**src/rtl/reg_wb_pkg.sv**
```systemverilog
// Shared types and default widths for the register write-back queue.
package reg_wb_pkg;

  localparam int WB_W = 8;
  localparam int WB_D = 3;

  typedef struct packed {
    logic [WB_D-1:0] addr;
    logic [WB_W-1:0] data;
  } wb_entry_t;

  typedef enum logic {
    SRC_A = 1'b0,
    SRC_B = 1'b1
  } src_e;

endpackage

```
**src/rtl/reg_wb_fifo.sv**
```systemverilog
// In-order write-back entry storage: circular buffer with pointers, occupancy
// and a per-slot live vector for pending/forwarding lookups.
module reg_wb_fifo
  import reg_wb_pkg::*;
#(
  parameter int DEPTH = 4,
  localparam int AW = $clog2(DEPTH)
) (
  input  logic             clk,
  input  logic             rst_n,
  input  logic             push,
  input  wb_entry_t        push_entry,
  input  logic             pop,
  output wb_entry_t        head,
  output wb_entry_t        slots [DEPTH],
  output logic [DEPTH-1:0] live,
  output logic [AW-1:0]    rd_ptr,
  output logic [AW:0]      count,
  output logic             full,
  output logic             empty
);

  wb_entry_t        mem_r [DEPTH];
  logic [AW-1:0]    wr_ptr_r;
  logic [AW-1:0]    rd_ptr_r;
  logic [AW:0]      count_r;
  logic             push_ok_s;
  logic             pop_ok_s;
  logic [DEPTH-1:0] live_s;

  assign full      = (count_r == (AW+1)'(DEPTH));
  assign empty     = (count_r == {(AW+1){1'b0}});
  assign push_ok_s = push && !full;
  assign pop_ok_s  = pop && !empty;

  // Storage write, pointer advance and occupancy tracking
  always_ff @(posedge clk or negedge rst_n) begin
    if (!rst_n) begin
      for (int i = 0; i < DEPTH; i++) begin
        mem_r[i] <= '0;
      end
      wr_ptr_r <= {AW{1'b0}};
      rd_ptr_r <= {AW{1'b0}};
      count_r  <= {(AW+1){1'b0}};
    end else begin
      if (push_ok_s) begin
        mem_r[wr_ptr_r] <= push_entry;
        wr_ptr_r        <= wr_ptr_r + 1'b1;
      end
      if (pop_ok_s) begin
        rd_ptr_r <= rd_ptr_r + 1'b1;
      end
      case ({push_ok_s, pop_ok_s})
        2'b10:   count_r <= count_r + 1'b1;
        2'b01:   count_r <= count_r - 1'b1;
        default: count_r <= count_r;
      endcase
    end
  end

  // A slot is live when its distance from the read pointer is below the count
  always_comb begin
    live_s = {DEPTH{1'b0}};
    for (int i = 0; i < DEPTH; i++) begin
      live_s[i] = ({1'b0, AW'(AW'(i) - rd_ptr_r)} < count_r);
    end
  end

  assign live   = live_s;
  assign head   = mem_r[rd_ptr_r];
  assign slots  = mem_r;
  assign rd_ptr = rd_ptr_r;
  assign count  = count_r;

endmodule

```
**src/rtl/reg_wb_queue.sv**
```systemverilog
// Two-source round-robin write-back queue feeding the register file write port.
// Optional read-path forwarding of queued data is enabled by REG_WB_FORWARD_EN.
module reg_wb_queue
  import reg_wb_pkg::*;
#(
  parameter int W     = WB_W,
  parameter int D     = WB_D,
  parameter int DEPTH = 4
) (
  input  logic          clk,
  input  logic          rst_n,
  input  logic          a_valid,
  output logic          a_ready,
  input  logic [D-1:0]  a_addr,
  input  logic [W-1:0]  a_data,
  input  logic          b_valid,
  output logic          b_ready,
  input  logic [D-1:0]  b_addr,
  input  logic [W-1:0]  b_data,
  input  logic          wr_stall,
  output logic          wr_en,
  output logic [D-1:0]  wr_addr,
  output logic [W-1:0]  wr_data,
  output logic [2**D-1:0] pending,
  input  logic [D-1:0]  rd_addrA,
  input  logic [D-1:0]  rd_addrB,
  input  logic [W-1:0]  rf_dataA,
  input  logic [W-1:0]  rf_dataB,
  output logic [W-1:0]  fwd_dataA,
  output logic [W-1:0]  fwd_dataB
);

  localparam int AW = $clog2(DEPTH);
  localparam int NR = 2**D;

  src_e             rr_r;
  logic             a_grant_s;
  logic             b_grant_s;
  logic             push_s;
  logic             pop_s;
  wb_entry_t        in_entry_s;
  wb_entry_t        head_s;
  wb_entry_t        slots_s [DEPTH];
  logic [DEPTH-1:0] live_s;
  logic [AW-1:0]    rd_ptr_s;
  logic [AW:0]      count_s;
  logic             full_s;
  logic             empty_s;
  logic [NR-1:0]    pending_s;
  logic             unused_s;

  reg_wb_fifo #(.DEPTH(DEPTH)) u_fifo (
    .clk        (clk),
    .rst_n      (rst_n),
    .push       (push_s),
    .push_entry (in_entry_s),
    .pop        (pop_s),
    .head       (head_s),
    .slots      (slots_s),
    .live       (live_s),
    .rd_ptr     (rd_ptr_s),
    .count      (count_s),
    .full       (full_s),
    .empty      (empty_s)
  );

  // Round-robin grant and selection of the accepted entry; address 0 is dropped
  always_comb begin
    a_grant_s = !full_s && a_valid && (!b_valid || rr_r == SRC_A);
    b_grant_s = !full_s && b_valid && (!a_valid || rr_r == SRC_B);
    if (a_grant_s) begin
      in_entry_s.addr = a_addr;
      in_entry_s.data = a_data;
    end else if (b_grant_s) begin
      in_entry_s.addr = b_addr;
      in_entry_s.data = b_data;
    end else begin
      in_entry_s = '0;
    end
    push_s = (a_grant_s || b_grant_s) && (|in_entry_s.addr);
  end

  assign a_ready = a_grant_s;
  assign b_ready = b_grant_s;

  // Priority pointer moves to the source that was not just granted
  always_ff @(posedge clk or negedge rst_n) begin
    if (!rst_n) begin
      rr_r <= SRC_B;
    end else if (a_grant_s) begin
      rr_r <= SRC_B;
    end else if (b_grant_s) begin
      rr_r <= SRC_A;
    end else begin
      rr_r <= rr_r;
    end
  end

  // Head retirement onto the register file write port
  always_comb begin
    pop_s = !empty_s && !wr_stall;
    if (pop_s) begin
      wr_en   = 1'b1;
      wr_addr = head_s.addr;
      wr_data = head_s.data;
    end else begin
      wr_en   = 1'b0;
      wr_addr = {D{1'b0}};
      wr_data = {W{1'b0}};
    end
  end

  // Per-register pending mask over live slots; register 0 is never pending
  always_comb begin
    pending_s = {NR{1'b0}};
    for (int i = 0; i < DEPTH; i++) begin
      pending_s[slots_s[i].addr] = pending_s[slots_s[i].addr] | live_s[i];
    end
    pending_s[0] = 1'b0;
  end

  assign pending = pending_s;

`ifdef REG_WB_FORWARD_EN
  // Walk oldest to youngest so the youngest matching entry wins
  function automatic logic [W-1:0] fwd_pick(
    input logic [D-1:0]     raddr,
    input logic [W-1:0]     rf,
    input wb_entry_t        s [DEPTH],
    input logic [DEPTH-1:0] lv,
    input logic [AW-1:0]    rp
  );
    logic [W-1:0]  res;
    logic [AW-1:0] idx;
    res = rf;
    for (int k = 0; k < DEPTH; k++) begin
      idx = rp + AW'(k);
      if (lv[idx] && s[idx].addr == raddr) begin
        res = s[idx].data;
      end else begin
        res = res;
      end
    end
    if (raddr == {D{1'b0}}) begin
      res = {W{1'b0}};
    end else begin
      res = res;
    end
    return res;
  endfunction

  assign fwd_dataA = fwd_pick(rd_addrA, rf_dataA, slots_s, live_s, rd_ptr_s);
  assign fwd_dataB = fwd_pick(rd_addrB, rf_dataB, slots_s, live_s, rd_ptr_s);
  assign unused_s  = ^count_s;
`else
  assign fwd_dataA = rf_dataA;
  assign fwd_dataB = rf_dataB;
  assign unused_s  = ^{count_s, rd_addrA, rd_addrB, rd_ptr_s};
`endif

endmodule

```
**config.mk**
```make
export PLATFORM = ihp-sg13g2
export DESIGN_NAME = reg_wb_queue
export DESIGN_NICKNAME = d
export VERILOG_FILES = /design/src/rtl/reg_wb_pkg.sv /design/src/rtl/reg_wb_fifo.sv /design/src/rtl/reg_wb_queue.sv
export SDC_FILE = /design/constraint.sdc
export NUM_CORES = 1
export LEC_CHECK = 0
export BUFFER_PORTS_ARGS = -buffer_cell sg13g2_buf_4
export CAP_MARGIN = 20
export CORE_MARGIN = 25
export CORE_UTILIZATION = 40
export DETAILED_ROUTE_END_ITERATION = 7
export SYNTH_ARGS = -nofsm -noshare
export SYNTH_HDL_FRONTEND = slang
export SYNTH_HIERARCHICAL = 1
export SYNTH_SLANG_ARGS = --single-unit
```
**constraint.sdc**
```tcl
create_clock -name clk -period 2.7 [get_ports clk]
set_input_delay 0.54 -clock clk [delete_from_list [all_inputs] [get_ports clk]]
set_output_delay 0.54 -clock clk [all_outputs]
set_load 0.01 [all_outputs]
```
* After elaboration in Yosys (flattened, before gate mapping) *
Memories as Yosys holds them, arrays and structs flattened.
Index checks and enable logic that the tools add are counted.

storage, ports and cells
  flip-flop bits (word level) = 52
  bits in read-only memories = 8
  input port bits = 49
  output and inout port bits = 38
  logic and storage cells = 104
  memories kept = 1

cells by class
  add/sub/neg operators = 8
  magnitude comparators = 15
  eq/ne operators = 3
  mux-type cells = 32
  bitwise logic cells = 8
  reduce and logical (&&, ||, !) cells = 25

memories
  name             depth  width  rd ports  clocked after Yosys merged registers in  wr ports  RTL line             source
  (no name shown)  8      1      1         0                                        0         reg_wb_queue.sv:117  pending_s[slots_s[i].addr] = pending_s[slots_s[i].addr] | live_s[i];

operators by type and width
  cell                                                  number
  two-way mux 11 bit                                    5
  bitwise mux 44 bit                                    1
  bitwise mux 8 bit                                     3
  binary-select mux 11 bit (select 2 bit)               1
  demux 11 bit (select 2 bit)                           1
  < comparator 3 x 4 -> 1 bit (second input constant)   4
  logical AND 1 bit                                     13
  demux 1 bit (select 3 bit)                            4
  >= comparator 3 x 1 -> 1 bit (second input constant)  4
  < comparator 2 x 3 -> 1 bit                           4
  two-way mux 1 bit                                     11
  binary-select mux 1 bit (select 3 bit)                3
  AND 8 bit                                             1
  two-way mux 8 bit                                     1
  >= comparator 3 bit (second input constant)           2
  NOT 2 -> 3 bit                                        2
  one-hot mux 3 bit (2 select lines)                    1
  logical NOT 1 bit                                     5
  adder 2 x 1 -> 2 bit (second input constant)          2
  OR 1 bit                                              4
  nonzero test 2 bit                                    2
  subtractor 1 x 2 -> 2 bit (first input constant)      2
  subtractor 2 bit (first input constant)               2
  adder 3 x 1 -> 3 bit (second input constant)          1
  10 further kinds                                      12

* Longest topological paths before layout *
Gate-level depths: netlist of run 1.

  word-level depth = 17
  depth in mapped cells = 13
  gate-level depth less buffers = 11

* Hierarchy *
Netlist of run 1, hierarchy kept.

modules (own cells, without submodules)
  module        times used  cells an instance  area each (µm²)  seq. area each (µm²)
  reg_wb_fifo   1           172                4,448.8          2,498.4
  reg_wb_queue  1           142                1,364.0          49.0

* Worst setup path after synthesis of run 1 *
OpenSTA, ideal clock, no wires.

  path kind = reg-to-output
  start point = register u_fifo.count_r[1], in the netlist u_fifo/count[1]
  end point = output port pending[1]
  arrival time = 1.309 ns
  required time = 2.160 ns
  slack = 0.851 ns
  stages on the path, launching flop included = 11
  buffers on the path = 1
  cells stage by stage = dfrbpq_1 buf_1 o21ai_1 a221oi_1 or2_1 nor2b_1 nand3_1 nand4_1 a21o_1 o21ai_1 o21ai_1

on the way
  word-level cells in the longest chain between the ends = 15
  elaborated cells between the ends (all ways) = 18
  those cells by class = order compare (4); mux (9); bitwise (5)

ends and longest elaborated chain
  element                                  RTL line             source
  start: declaration                       reg_wb_fifo.sv:26    logic [AW:0] count_r;
  start signal: assignment                 reg_wb_fifo.sv:44    count_r <= {(AW+1){1'b0}};
  start signal: assignment                 reg_wb_fifo.sv:54    2'b10: count_r <= count_r + 1'b1;
  start signal: assignment                 reg_wb_fifo.sv:55    2'b01: count_r <= count_r - 1'b1;
  < comparator 2 x 3 -> 1 bit *            reg_wb_fifo.sv:65    live_s[i] = ({1'b0, AW'(AW'(i) - rd_ptr_r)} < count_r);
  named net live_s[0]                      reg_wb_queue.sv:44   logic [DEPTH-1:0] live_s;
  OR 1 bit *                               reg_wb_queue.sv:117
  AND 8 bit (no line) *                    --
  binary-select mux 1 bit (select 3 bit)   reg_wb_queue.sv:117
  two-way mux 1 bit (implied by the code)  reg_wb_queue.sv:117
  OR 1 bit                                 reg_wb_queue.sv:117
  bitwise mux 8 bit *                      reg_wb_queue.sv:117
  binary-select mux 1 bit (select 3 bit)   reg_wb_queue.sv:117
  two-way mux 1 bit (implied by the code)  reg_wb_queue.sv:117
  OR 1 bit                                 reg_wb_queue.sv:117
  bitwise mux 8 bit *                      reg_wb_queue.sv:117
  binary-select mux 1 bit (select 3 bit)   reg_wb_queue.sv:117
  two-way mux 1 bit (implied by the code)  reg_wb_queue.sv:117
  OR 1 bit                                 reg_wb_queue.sv:117
  bitwise mux 8 bit *                      reg_wb_queue.sv:117
  end: declaration                         reg_wb_queue.sv:24   output logic [2**D-1:0] pending,

The timed path passes the listed nets; every way through them passes the cells marked *. The select of a mux whose other input is x is not followed.

* Worst setup path after layout of run 1 *
  start point = register u_fifo.rd_ptr_r[1], in the netlist u_fifo/rd_ptr[1]
  end point = output port pending[5]

on the way
  word-level cells in the longest chain between the ends = 16
  elaborated cells between the ends (all ways) = 22
  those cells by class = add/sub (4); order compare (4); mux (9); bitwise (5)

ends and longest elaborated chain
  element                                  RTL line             source
  start: declaration                       reg_wb_fifo.sv:25    logic [AW-1:0] rd_ptr_r;
  start signal: assignment                 reg_wb_fifo.sv:43    rd_ptr_r <= {AW{1'b0}};
  start signal: assignment                 reg_wb_fifo.sv:51    rd_ptr_r <= rd_ptr_r + 1'b1;
  subtractor 1 x 2 -> 2 bit *              reg_wb_fifo.sv:65
  < comparator 2 x 3 -> 1 bit *            reg_wb_fifo.sv:65
  named net live_s[0]                      reg_wb_queue.sv:44
  OR 1 bit *                               reg_wb_queue.sv:117
  AND 8 bit (no line) *                    --
  binary-select mux 1 bit (select 3 bit)   reg_wb_queue.sv:117
  two-way mux 1 bit (implied by the code)  reg_wb_queue.sv:117
  OR 1 bit                                 reg_wb_queue.sv:117
  bitwise mux 8 bit *                      reg_wb_queue.sv:117
  binary-select mux 1 bit (select 3 bit)   reg_wb_queue.sv:117
  two-way mux 1 bit (implied by the code)  reg_wb_queue.sv:117
  OR 1 bit                                 reg_wb_queue.sv:117
  bitwise mux 8 bit *                      reg_wb_queue.sv:117
  binary-select mux 1 bit (select 3 bit)   reg_wb_queue.sv:117
  two-way mux 1 bit (implied by the code)  reg_wb_queue.sv:117
  OR 1 bit                                 reg_wb_queue.sv:117
  bitwise mux 8 bit *                      reg_wb_queue.sv:117

Marks and branches as above.

==> results.json, run 1 <==
{
  "h-tree-depth": 3,
  "worstPathRequired_ns": 2.16,
  "max_freq_mhz": 436,
  "gp_congestion": 0.520,
  "seqPwrFrac": 0.468,
  "synth_nets": 363,
  "startpoint_type": "flip-flop",
  "cts_tree": "built",
  "final.min_clock_period_ns": 2.29,
  "path_cells": "inv_1 > o21ai_1 > a221oi_1 > or2_1 > nor2b_1 > nand3_1 > nand4_1 > a21o_1 > o21ai_1 > o21ai_1 > buf_4",
  "coreArea_um2": 14100,
  "die_h_um": 171,
  "n_antenna_cell": 0,
  "holdPathStages": 1,
  "r2r_end": "u_fifo/slots[13]",
  "drt_first_iter_violations": 98,
  "avgRoutedWirePerCell_um": 28.7,
  "grt_pass1_vias": 2603,
  "p_comb_frac": 0.453,
  "hp-class": "reg -> reg",
  "overflow": 0,
  "cts_resized": 0,
  "drive_above_1_share": 0.174,
  "min_period_over_period": 0.849,
  "critPathMaxStageDelay_ns": 0.21,
  "yosysWarnings": 4,
  "cts.sinks": 52,
  "postCtsSetupRepairBufs": 0,
  "io_pins": 87,
  "ys_seq_area_frac": 0.438,
  "grt_pass1_wl_mm": 17.0,
  "crit_path_frequent_cell": "o21ai_1",
  "path_clk_slew_ns": 0.05,
  "maxSlewViolCount": 0,
  "grt_usage": 0.0519,
  "tapCellCount": 0,
  "ys_ff_latch": 52,
  "pre_cts_slack_ns": 0.529,
  "switchingPower_mw": 1.07,
  "viasPerCell": 6.49,
  "hold_viol_final": 0,
  "syn_to_final_growth_pct": 12.0,
  "synthCells": 314,
  "fill_cells": 821,
  "max-slew-margin-rel": 0.841,
  "pwr-share-clk": 0.079,
  "antenna_found_initial": 0,
  "cp_max_fo": 5,
  "critPathSlowestCell": "nor2b_1",
  "syn_area_per_cell_um2": 18.5,
  "worst_slew_pin_slew_ns": 0.399,
  "tns_ns": 0,
  "ant_nets": 0,
  "metal3_length_mm": 5.05,
  "fin_ws_ns": 0.409,
  "power.density_nw_per_um2": 558,
  "cts_max_path_buffers": 2,
  "holdBufCountCts": 0,
  "drc": 0,
  "rr_startpoint": "u_fifo/count[1]",
  "reg2reg_depth": 12,
  "crit_family": "simple AND/OR/NAND/NOR gates",
  "reg2reg_slack_ns": 0.53,
  "vias": 2419,
  "leakage_nw": 512,
  "clock_skew_ns": 0.00495,
  "die_x_um": 171,
  "ir_drop_v": 0.0112,
  "switching_share": 0.294,
  "cap_violations": 0,
  "nNetsFinal": 420,
  "crit_type": "reg -> out",
  "numCtsBuffers": 9,
  "grt_max_degree": 9,
  "status": "finished clean",
  "ys_types": 35,
  "drt_pre_antenna_iters": 4,
  "place_hpwl_mm": 8.57,
  "cts_root_buf": "buf_4",
  "rsz0062_at_grt": "no",
  "dieArea_um2": 29100,
  "crit_arrival_ns": 1.75,
  "hp-start": "u_fifo/wr_ptr_r[0]",
  "initial_core_util": 0.413,
  "end_kind": "primary output",
  "clock_latency_ns": 0.23,
  "synth_area_um2": 5810,
  "setup_viol": 0,
  "port_buffers": 47,
  "min_to": "u_fifo/wr_ptr_r[0]",
  "wl_metal2_mm": 5.62,
  "rows": 31,
  "p_int_mw": 2.56,
  "routed_wl_mm": 10.7,
  "dr_wl_metal4_um": 49,
  "drv_fanout": 0,
  "worst-path-buf-inv": 2
}
## registers in the layout, summed over array words and instances (netlist names)
| register | count |
|---|---|
| u_fifo/slots | 44 |
| u_fifo/count | 3 |
| u_fifo/rd_ptr | 2 |
| u_fifo/wr_ptr_r | 2 |
| rr_r | 1 |
## worst reg2reg max path: stages (launching register included)
cell and delay [ns]:
dfrbpq_1 0.25, buf_1 0.19, nor2_1 0.07, nand2_2 0.07, inv_4 0.05, nand2b_1 0.10, a21oi_1 0.18, a22oi_1 0.18
nand3_1 0.11, nor2b_2 0.14, and3_1 0.19, buf_1 0.29, mux2_1 0.23
## area by class of cell
type                    count  area (µm²)  area share
clock buffers               9         131      0.0201
clock inverters             4        21.8     0.00334
multi-input cells         205        2740       0.421
repair buffers             79         933       0.143
flip-flops and latches     52        2550       0.391
tie cells                   1        7.26     0.00111
inverters                  23         131      0.0201
## cells by family (layout without fill, tap and decap cells)
| group | count (synthesis) | count (layout) | share of synthesized area |
|---|---|---|---|
| multiplexers | 59 | 59 | 0.222 |
| AO/OA/AOI/OAI | 43 | 43 | 0.0742 |
| other | 1 | 1 | 0.00125 |
| flip-flops | 52 | 52 | 0.438 |
| AND/OR/NAND/NOR | 97 | 97 | 0.161 |
| XOR/XNOR | 6 | 6 | 0.0150 |
| buffers and inverters | 56 | 115 | 0.0886 |
## cells in the mapped netlist, drive strengths merged
master	number	area [µm²]
a21o	2	25.4
a21oi	9	81.6
a221oi	2	29.0
a22oi	13	141
and2	12	109
and3	1	12.7
buf	33	385
dfrbpq	52	2550
inv	23	131
mux2	48	871
mux4	11	419
nand2	12	90.7
nand2b	7	63.5
nand3	15	136
nand3b	7	88.9
nand4	10	109
nor2	11	83.5
nor2b	8	76.2
nor3	8	94.3
o21ai	17	154
or2	2	18.1
or3	3	38.1
or4	1	14.5
tielo	1	7.26
xnor2	2	29.0
xor2	4	58.1
## routing by layer
metal / vias to the layer above / GRT usage / share of wire
Metal1: 1271 / - / -
Metal2: 1131 / 0.124 / 0.52
Metal3: 17 / 0.0874 / 0.47
Metal4: 0 / 0 / 0.0046
Metal5: - / 0 / 0
## power groups by stage
stage / logic [mW] / clock network, mW / registers, mW
finish: 1.64 / 0.288 / 1.70
global route: 1.80 / 0.319 / 1.74
CTS: 1.66 / 0.294 / 1.70
detailed placement: 1.66 / 0 / 1.72
global placement: 1.63 / 0 / 1.71
floorplan: 1.26 / 0 / 1.67
## metrics by stage
step / std cells / hold slack (ns) / util / cell area, µm² / total power [mW]
6_report: 373 / 0.311 / 0.463 / 6510 / 3.63
5_1_grt: 373 / 0.333 / 0.463 / 6510 / 3.86
4_1_cts: 373 / 0.316 / 0.463 / 6510 / 3.66
3_5_place_dp: 360 / 0.297 / 0.452 / 6360 / 3.37
3_3_place_gp: 360 / 0.299 / 0.452 / 6360 / 3.33
2_1_floorplan: 314 / 0.280 / - / 5810 / 2.93
## cell usage in the layout, fill, tap and decap left out, types with 11 or more instances in the layout
cell / netlist / final
mux2_1: 48 / 48
nand2_1: 11 / 11
buf_4: 3 / 56
and2_1: 12 / 12
a22oi_1: 13 / 13
nand3_1: 15 / 15
dfrbpq_1: 52 / 52
o21ai_1: 17 / 17
inv_1: 22 / 26
buf_1: 22 / 30
mux4_1: 11 / 11
## how the worst max path moves through the flow
stage               cells after the start              from               end
floorplan                              10   u_fifo/count[1]        pending[1]
global placement                       12   u_fifo/count[1]  u_fifo/slots[14]
detailed placement                     12   u_fifo/count[1]  u_fifo/slots[15]
CTS                                    10   u_fifo/count[0]        pending[1]
global route                           10   u_fifo/count[0]        pending[1]
finish                                 11  u_fifo/rd_ptr[1]        pending[5]
(Power assumes the default switching activity.)
==> inputs of run 2 (changes only) <==
==> constraint.sdc (replaced) <==
create_clock -name clk -period 2.36 [get_ports clk]
set_input_delay 0.472 -clock clk [delete_from_list [all_inputs] [get_ports clk]]
set_output_delay 0.472 -clock clk [all_outputs]
set_load 0.01 [all_outputs]
==> run 2 against run 1 <==
Against the previous run: core utilization up 0.090 points; design area up 0.19%; register-to-register slack worse by 0.06 ns; worst hold slack about the same; clock power up 17%; cell count up 0.27%; clock-buffer cell count unchanged; combinational power up 16%; sequential cell count unchanged; global-route usage about the same; clock skew down 0.00066 ns; largest cell class unchanged.
==> results.json, run 2 (synthesis results as in run 1) <==
{
  "status": "finished clean",
  "io_pins": 87,
  "hp-start": "u_fifo/wr_ptr_r[0]",
  "syn_to_final_growth_pct": 12.3,
  "hold_viol_final": 0,
  "grt_max_degree": 9,
  "crit_type": "reg -> out",
  "r2r_end": "u_fifo/slots[39]",
  "power.density_nw_per_um2": 641,
  "cp_max_fo": 8,
  "setup_viol": 0,
  "min_period_over_period": 0.926,
  "tapCellCount": 0,
  "critPathSlowestCell": "buf_1",
  "final_common_cell": "buf_4",
  "path_cells": "buf_1 > a22oi_1 > o21ai_1 > nand2_1 > nand4_1 > a21o_1 > o21ai_1 > o21ai_1 > buf_4",
  "maxSlewViolCount": 0,
  "die_x_um": 171,
  "gp_congestion": 0.517,
  "clock_skew_ns": 0.00429,
  "largest_register_ff_count": 44,
  "ir_drop_v": 0.00355,
  "path_clk_slew_ns": 0.05,
  "reg2reg_depth": 11,
  "ant_nets": 0,
  "crit_arrival_ns": 1.71,
  "initial_core_util": 0.413,
  "drc": 0,
  "rsz0062_at_grt": "no",
  "clock_latency_ns": 0.23,
  "holdPathStages": 1,
  "routed_wl_mm": 10.9,
  "final.min_clock_period_ns": 2.18,
  "worst_slew_pin_slew_ns": 0.423,
  "numCtsBuffers": 9,
  "cts_tree": "built",
  "cts_root_buf": "buf_4",
  "die_h_um": 171,
  "grt_pass1_vias": 2617,
  "port_buffers": 47,
  "cts_max_path_buffers": 2,
  "place_hpwl_mm": 8.54,
  "crit_path_frequent_cell": "o21ai_1",
  "drt_pre_antenna_iters": 4,
  "avgRoutedWirePerCell_um": 29.1,
  "critPathMaxStageDelay_ns": 0.27,
  "hp-class": "reg -> reg",
  "whs_ns": 0.312,
  "cap_violations": 0,
  "holdBufCountCts": 0,
  "min_to": "u_fifo/wr_ptr_r[0]",
  "end_kind": "primary output",
  "final_cell_mix": "56 x buf_4, 52 x dfrbpq_1, 48 x mux2_1",
  "viasPerCell": 6.43,
  "reg2reg_slack_ns": 0.47,
  "leakage_nw": 513,
  "antenna_found_initial": 0,
  "nNetsFinal": 421,
  "rows": 31,
  "vias": 2405,
  "rr_startpoint": "u_fifo/count[1]",
  "grt_pass1_wl_mm": 17.2,
  "cts.sinks": 52,
  "max_freq_mhz": 458,
  "grt_usage": 0.0521,
  "dieArea_um2": 29100,
  "coreArea_um2": 14100,
  "tns_ns": 0,
  "drt_first_iter_violations": 137,
  "h-tree-depth": 3,
  "max-slew-margin-rel": 0.831,
  "drv_fanout": 0,
  "n_antenna_cell": 0,
  "startpoint_type": "flip-flop",
  "overflow": 0,
  "worstPathRequired_ns": 1.89,
  "drive_above_1_share": 0.179
}
[run 2: layout make-up]
type | instances | area, µm²
Clock buffer | 9 | 131
Clock inverter | 4 | 21.8
Fill cell | 814 | 7540
Inverter | 23 | 131
Multi-Input combinational cell | 205 | 2750
Sequential cell | 52 | 2550
Tie cell | 1 | 7.26
Timing Repair Buffer | 80 | 942
[run 2: worst max-delay path, delay by kind of cell (launching register included)]
| kind | cells | cell delay, ns |
|---|---|---|
| AND/OR/NAND/NOR | 2 | 0.18 |
| AO/OA/AOI/OAI | 5 | 0.69 |
| buffers and inverters | 2 | 0.39 |
| flip-flops | 1 | 0.23 |
[run 2: per-layer routing]
layer   part of all wire  global-route usage  wire length, µm  vias up
Metal5                 0                   0                0        -
Metal4             0.011                   0              117        0
Metal1                 -                   -                -     1266
Metal3              0.49              0.0941             5350       25
Metal2              0.50               0.116             5420     1114
[run 2: worst max-delay path by stage]
stage	start	to	cells after the start
floorplan	u_fifo/count[1]	pending[1]	10
CTS	u_fifo/count[0]	pending[1]	10
finish	u_fifo/rd_ptr[0]	pending[1]	9
global placement	a_valid	u_fifo/slots[37]	9
global route	u_fifo/rd_ptr[0]	pending[1]	9
detailed placement	a_valid	u_fifo/slots[37]	9
[run 2: where the power goes]
part | total (mW) | internal [mW] | switching [mW]
Combinational | 1.90 | 1.05 | 0.849
Sequential | 1.95 | 1.75 | 0.200
Clock | 0.337 | 0.146 | 0.191
[run 2: timing repair]
item,4_1_cts,5_1_grt
setup endpoints to repair,0,2
setup buffers,0,0
gates resized for setup,0,1
[run 2: metrics by stage]
step                       util  setup slack [ns]  instances  total power [mW]  cell area [µm²]
final                     0.464             0.175        374              4.18             6530
after global routing      0.464            0.0241        374              4.44             6530
after CTS                 0.464             0.126        374              4.19             6520
after detailed placement  0.453             0.398        361              3.86             6370
after global placement    0.453             0.430        361              3.82             6370
after floorplan               -             0.579        314              3.36             5810
==> inputs of run 3 (changes only) <==
--- a/config.mk
+++ b/config.mk
@@ -8,8 +8,9 @@
 export BUFFER_PORTS_ARGS = -buffer_cell sg13g2_buf_4
 export CAP_MARGIN = 20
 export CORE_MARGIN = 25
-export CORE_UTILIZATION = 40
+export CORE_UTILIZATION = 50
 export DETAILED_ROUTE_END_ITERATION = 7
+export PLACE_DENSITY = 0.76
 export SYNTH_ARGS = -nofsm -noshare
 export SYNTH_HDL_FRONTEND = slang
 export SYNTH_HIERARCHICAL = 1
==> run 3 against run 2 <==
Against the previous run: via count is 0.87% higher; register-to-register slack got worse by 0.05 ns; non-clock buffer count down 3; combinational power barely moved; global-route usage rose by 1.3 points; largest power group unchanged; sequential share of layout area increased by 0.13 points; clock skew increased by 0.00079 ns; sequential power hardly changed; total power barely moved; sequential cell count is the same; clock-buffer cell count unchanged; critical path depth grew 1.
==> results.json, run 3 (synthesis results as in run 1) <==
{
  "r2r_end": "u_fifo/slots[3]",
  "grt_pass1_wl_mm": 17.7,
  "power.density_nw_per_um2": 642,
  "grt_usage": 0.0648,
  "dieArea_um2": 24900,
  "end_kind": "primary output",
  "coreArea_um2": 11300,
  "crit_type": "reg -> out",
  "maxSlewViolCount": 0,
  "max-slew-margin-rel": 0.836,
  "cts.sinks": 52,
  "grt_max_degree": 9,
  "startpoint_type": "flip-flop",
  "place_hpwl_mm": 9.12,
  "metal3_length_mm": 4.94,
  "critPathSlowestCell": "dfrbpq_1",
  "n_antenna_cell": 0,
  "path_clk_slew_ns": 0.05,
  "max_freq_mhz": 460,
  "postCtsSetupRepairBufs": 0,
  "ant_nets": 0,
  "switching_share": 0.297,
  "drc": 0,
  "drive_above_1_share": 0.189,
  "seqPwrFrac": 0.472,
  "grt_pass1_vias": 2539,
  "rr_startpoint": "u_fifo/count[1]",
  "dr_wl_metal4_um": 179,
  "syn_to_final_growth_pct": 12.0,
  "tapCellCount": 0,
  "switchingPower_mw": 1.24,
  "placedCellCount": 358,
  "cts_root_buf": "buf_4",
  "p_int_mw": 2.94,
  "setup_viol": 0,
  "worstPathRequired_ns": 1.89,
  "min_period_over_period": 0.922,
  "antenna_found_initial": 0,
  "fin_cells": 371,
  "cp_max_fo": 8,
  "worstSetupStartpoint": "u_fifo/rd_ptr[0]",
  "p_comb_frac": 0.449,
  "fin_area_um2": 6510,
  "min_to": "u_fifo/wr_ptr_r[0]",
  "hold_viol_final": 0,
  "fill_cells": 601,
  "drv_fanout": 0,
  "worst_slew_pin_slew_ns": 0.412,
  "avgRoutedWirePerCell_um": 30.8,
  "initial_core_util": 0.513,
  "hp-class": "reg -> reg",
  "vias": 2426,
  "status": "finished clean",
  "whs_ns": 0.307,
  "leakage_nw": 342,
  "reg2reg_slack_ns": 0.42,
  "critPathMaxStageDelay_ns": 0.30,
  "final.min_clock_period_ns": 2.17,
  "clock_skew_ns": 0.00508,
  "pre_cts_slack_ns": 0.366,
  "cap_violations": 0,
  "largest_register_ff_count": 44,
  "drt_pre_antenna_iters": 4,
  "dpl_cell_area_um2": 6350,
  "numCtsBuffers": 9,
  "wl_metal2_mm": 6.30,
  "cts_tree": "built",
  "hp-start": "u_fifo/wr_ptr_r[0]",
  "overflow": 0,
  "final_common_cell": "buf_4",
  "clock_latency_ns": 0.23,
  "final_cell_mix": "56 x buf_4, 51 x dfrbpq_1, 48 x mux2_1",
  "holdPathStages": 1,
  "die_x_um": 158,
  "ir_drop_v": 0.0106,
  "tns_ns": 0,
  "port_buffers": 47,
  "final_core_utilization": 0.575,
  "routed_wl_mm": 11.4,
  "reg2reg_depth": 11,
  "rsz0062_at_grt": "no",
  "die_h_um": 158,
  "crit_arrival_ns": 1.70,
  "power_mw": 4.18,
  "drt_first_iter_violations": 128,
  "h-tree-depth": 3,
  "pwr-share-clk": 0.079,
  "rows": 28,
  "fin_ws_ns": 0.185,
  "cts_max_path_buffers": 2,
  "path_cells": "o21ai_1 > a221oi_1 > or2_1 > nor2b_2 > nand3_1 > nand4_1 > a21o_1 > o21ai_1 > o21ai_1 > buf_4",
  "nNetsFinal": 418,
  "io_pins": 87,
  "viasPerCell": 6.54,
  "crit_path_frequent_cell": "o21ai_1",
  "gp_congestion": 0.512
}
-- run 3: changes by cell type in the layout (fill, tap and decap cells not counted) --
cell,before,now
buf_2,2,4
dfrbpq_1,52,51
buf_1,30,25
dfrbpq_2,0,1
-- run 3: power by group through the flow --
stage          Sequential, mW  Combinational (mW)  Clock [mW]
5_1_grt                  2.01                2.05       0.370
6_report                 1.97                1.88       0.329
2_1_floorplan            1.91                1.45           0
3_5_place_dp             1.99                1.88           0
4_1_cts                  1.97                1.89       0.336
3_3_place_gp             1.97                1.83           0
-- run 3: worst max-delay path by stage --
| stage | endpoint | cells past startpoint |
|---|---|---|
| after floorplan | pending[1] | 10 |
| after global placement | pending[5] | 11 |
| after detailed placement | pending[5] | 11 |
| after CTS | pending[5] | 11 |
| after global routing | pending[5] | 10 |
| final | pending[5] | 10 |
-- run 3: area by class of cell --
cell class | count | area (µm²) | share of cell area
clock buffers | 9 | 131 | 0.0201
flip-flops and latches | 52 | 2550 | 0.392
repair buffers | 77 | 924 | 0.142
inverters | 23 | 131 | 0.0201
multi-input cells | 205 | 2750 | 0.422
clock inverters | 4 | 21.8 | 0.00334
tie cells | 1 | 7.26 | 0.00111
-- run 3: repair_timing --
action                                  4_1_cts  5_1_grt
hold buffers                                  0        0
gates resized for setup                       0        2
endpoints found under the setup margin        0        2
endpoints found under the hold margin         0        0
-- run 3: metal layers --
| layer | vias up | share of wire | GRT usage |
|---|---|---|---|
| Metal1 | 1269 | - | - |
| Metal2 | 1120 | 0.55 | 0.165 |
| Metal3 | 37 | 0.43 | 0.101 |
| Metal4 | 0 | 0.016 | 0.000746 |
| Metal5 | - | 0 | 0 |
-- run 3: worst max-delay path, delay by kind of cell (launching register included) --
kind | cells | cell delay (ns)
AOI/OAI and AO/OA | 5 | 0.56
and+or+nand+nor | 4 | 0.49
DFF | 1 | 0.30
buffers and inverters | 1 | 0.12
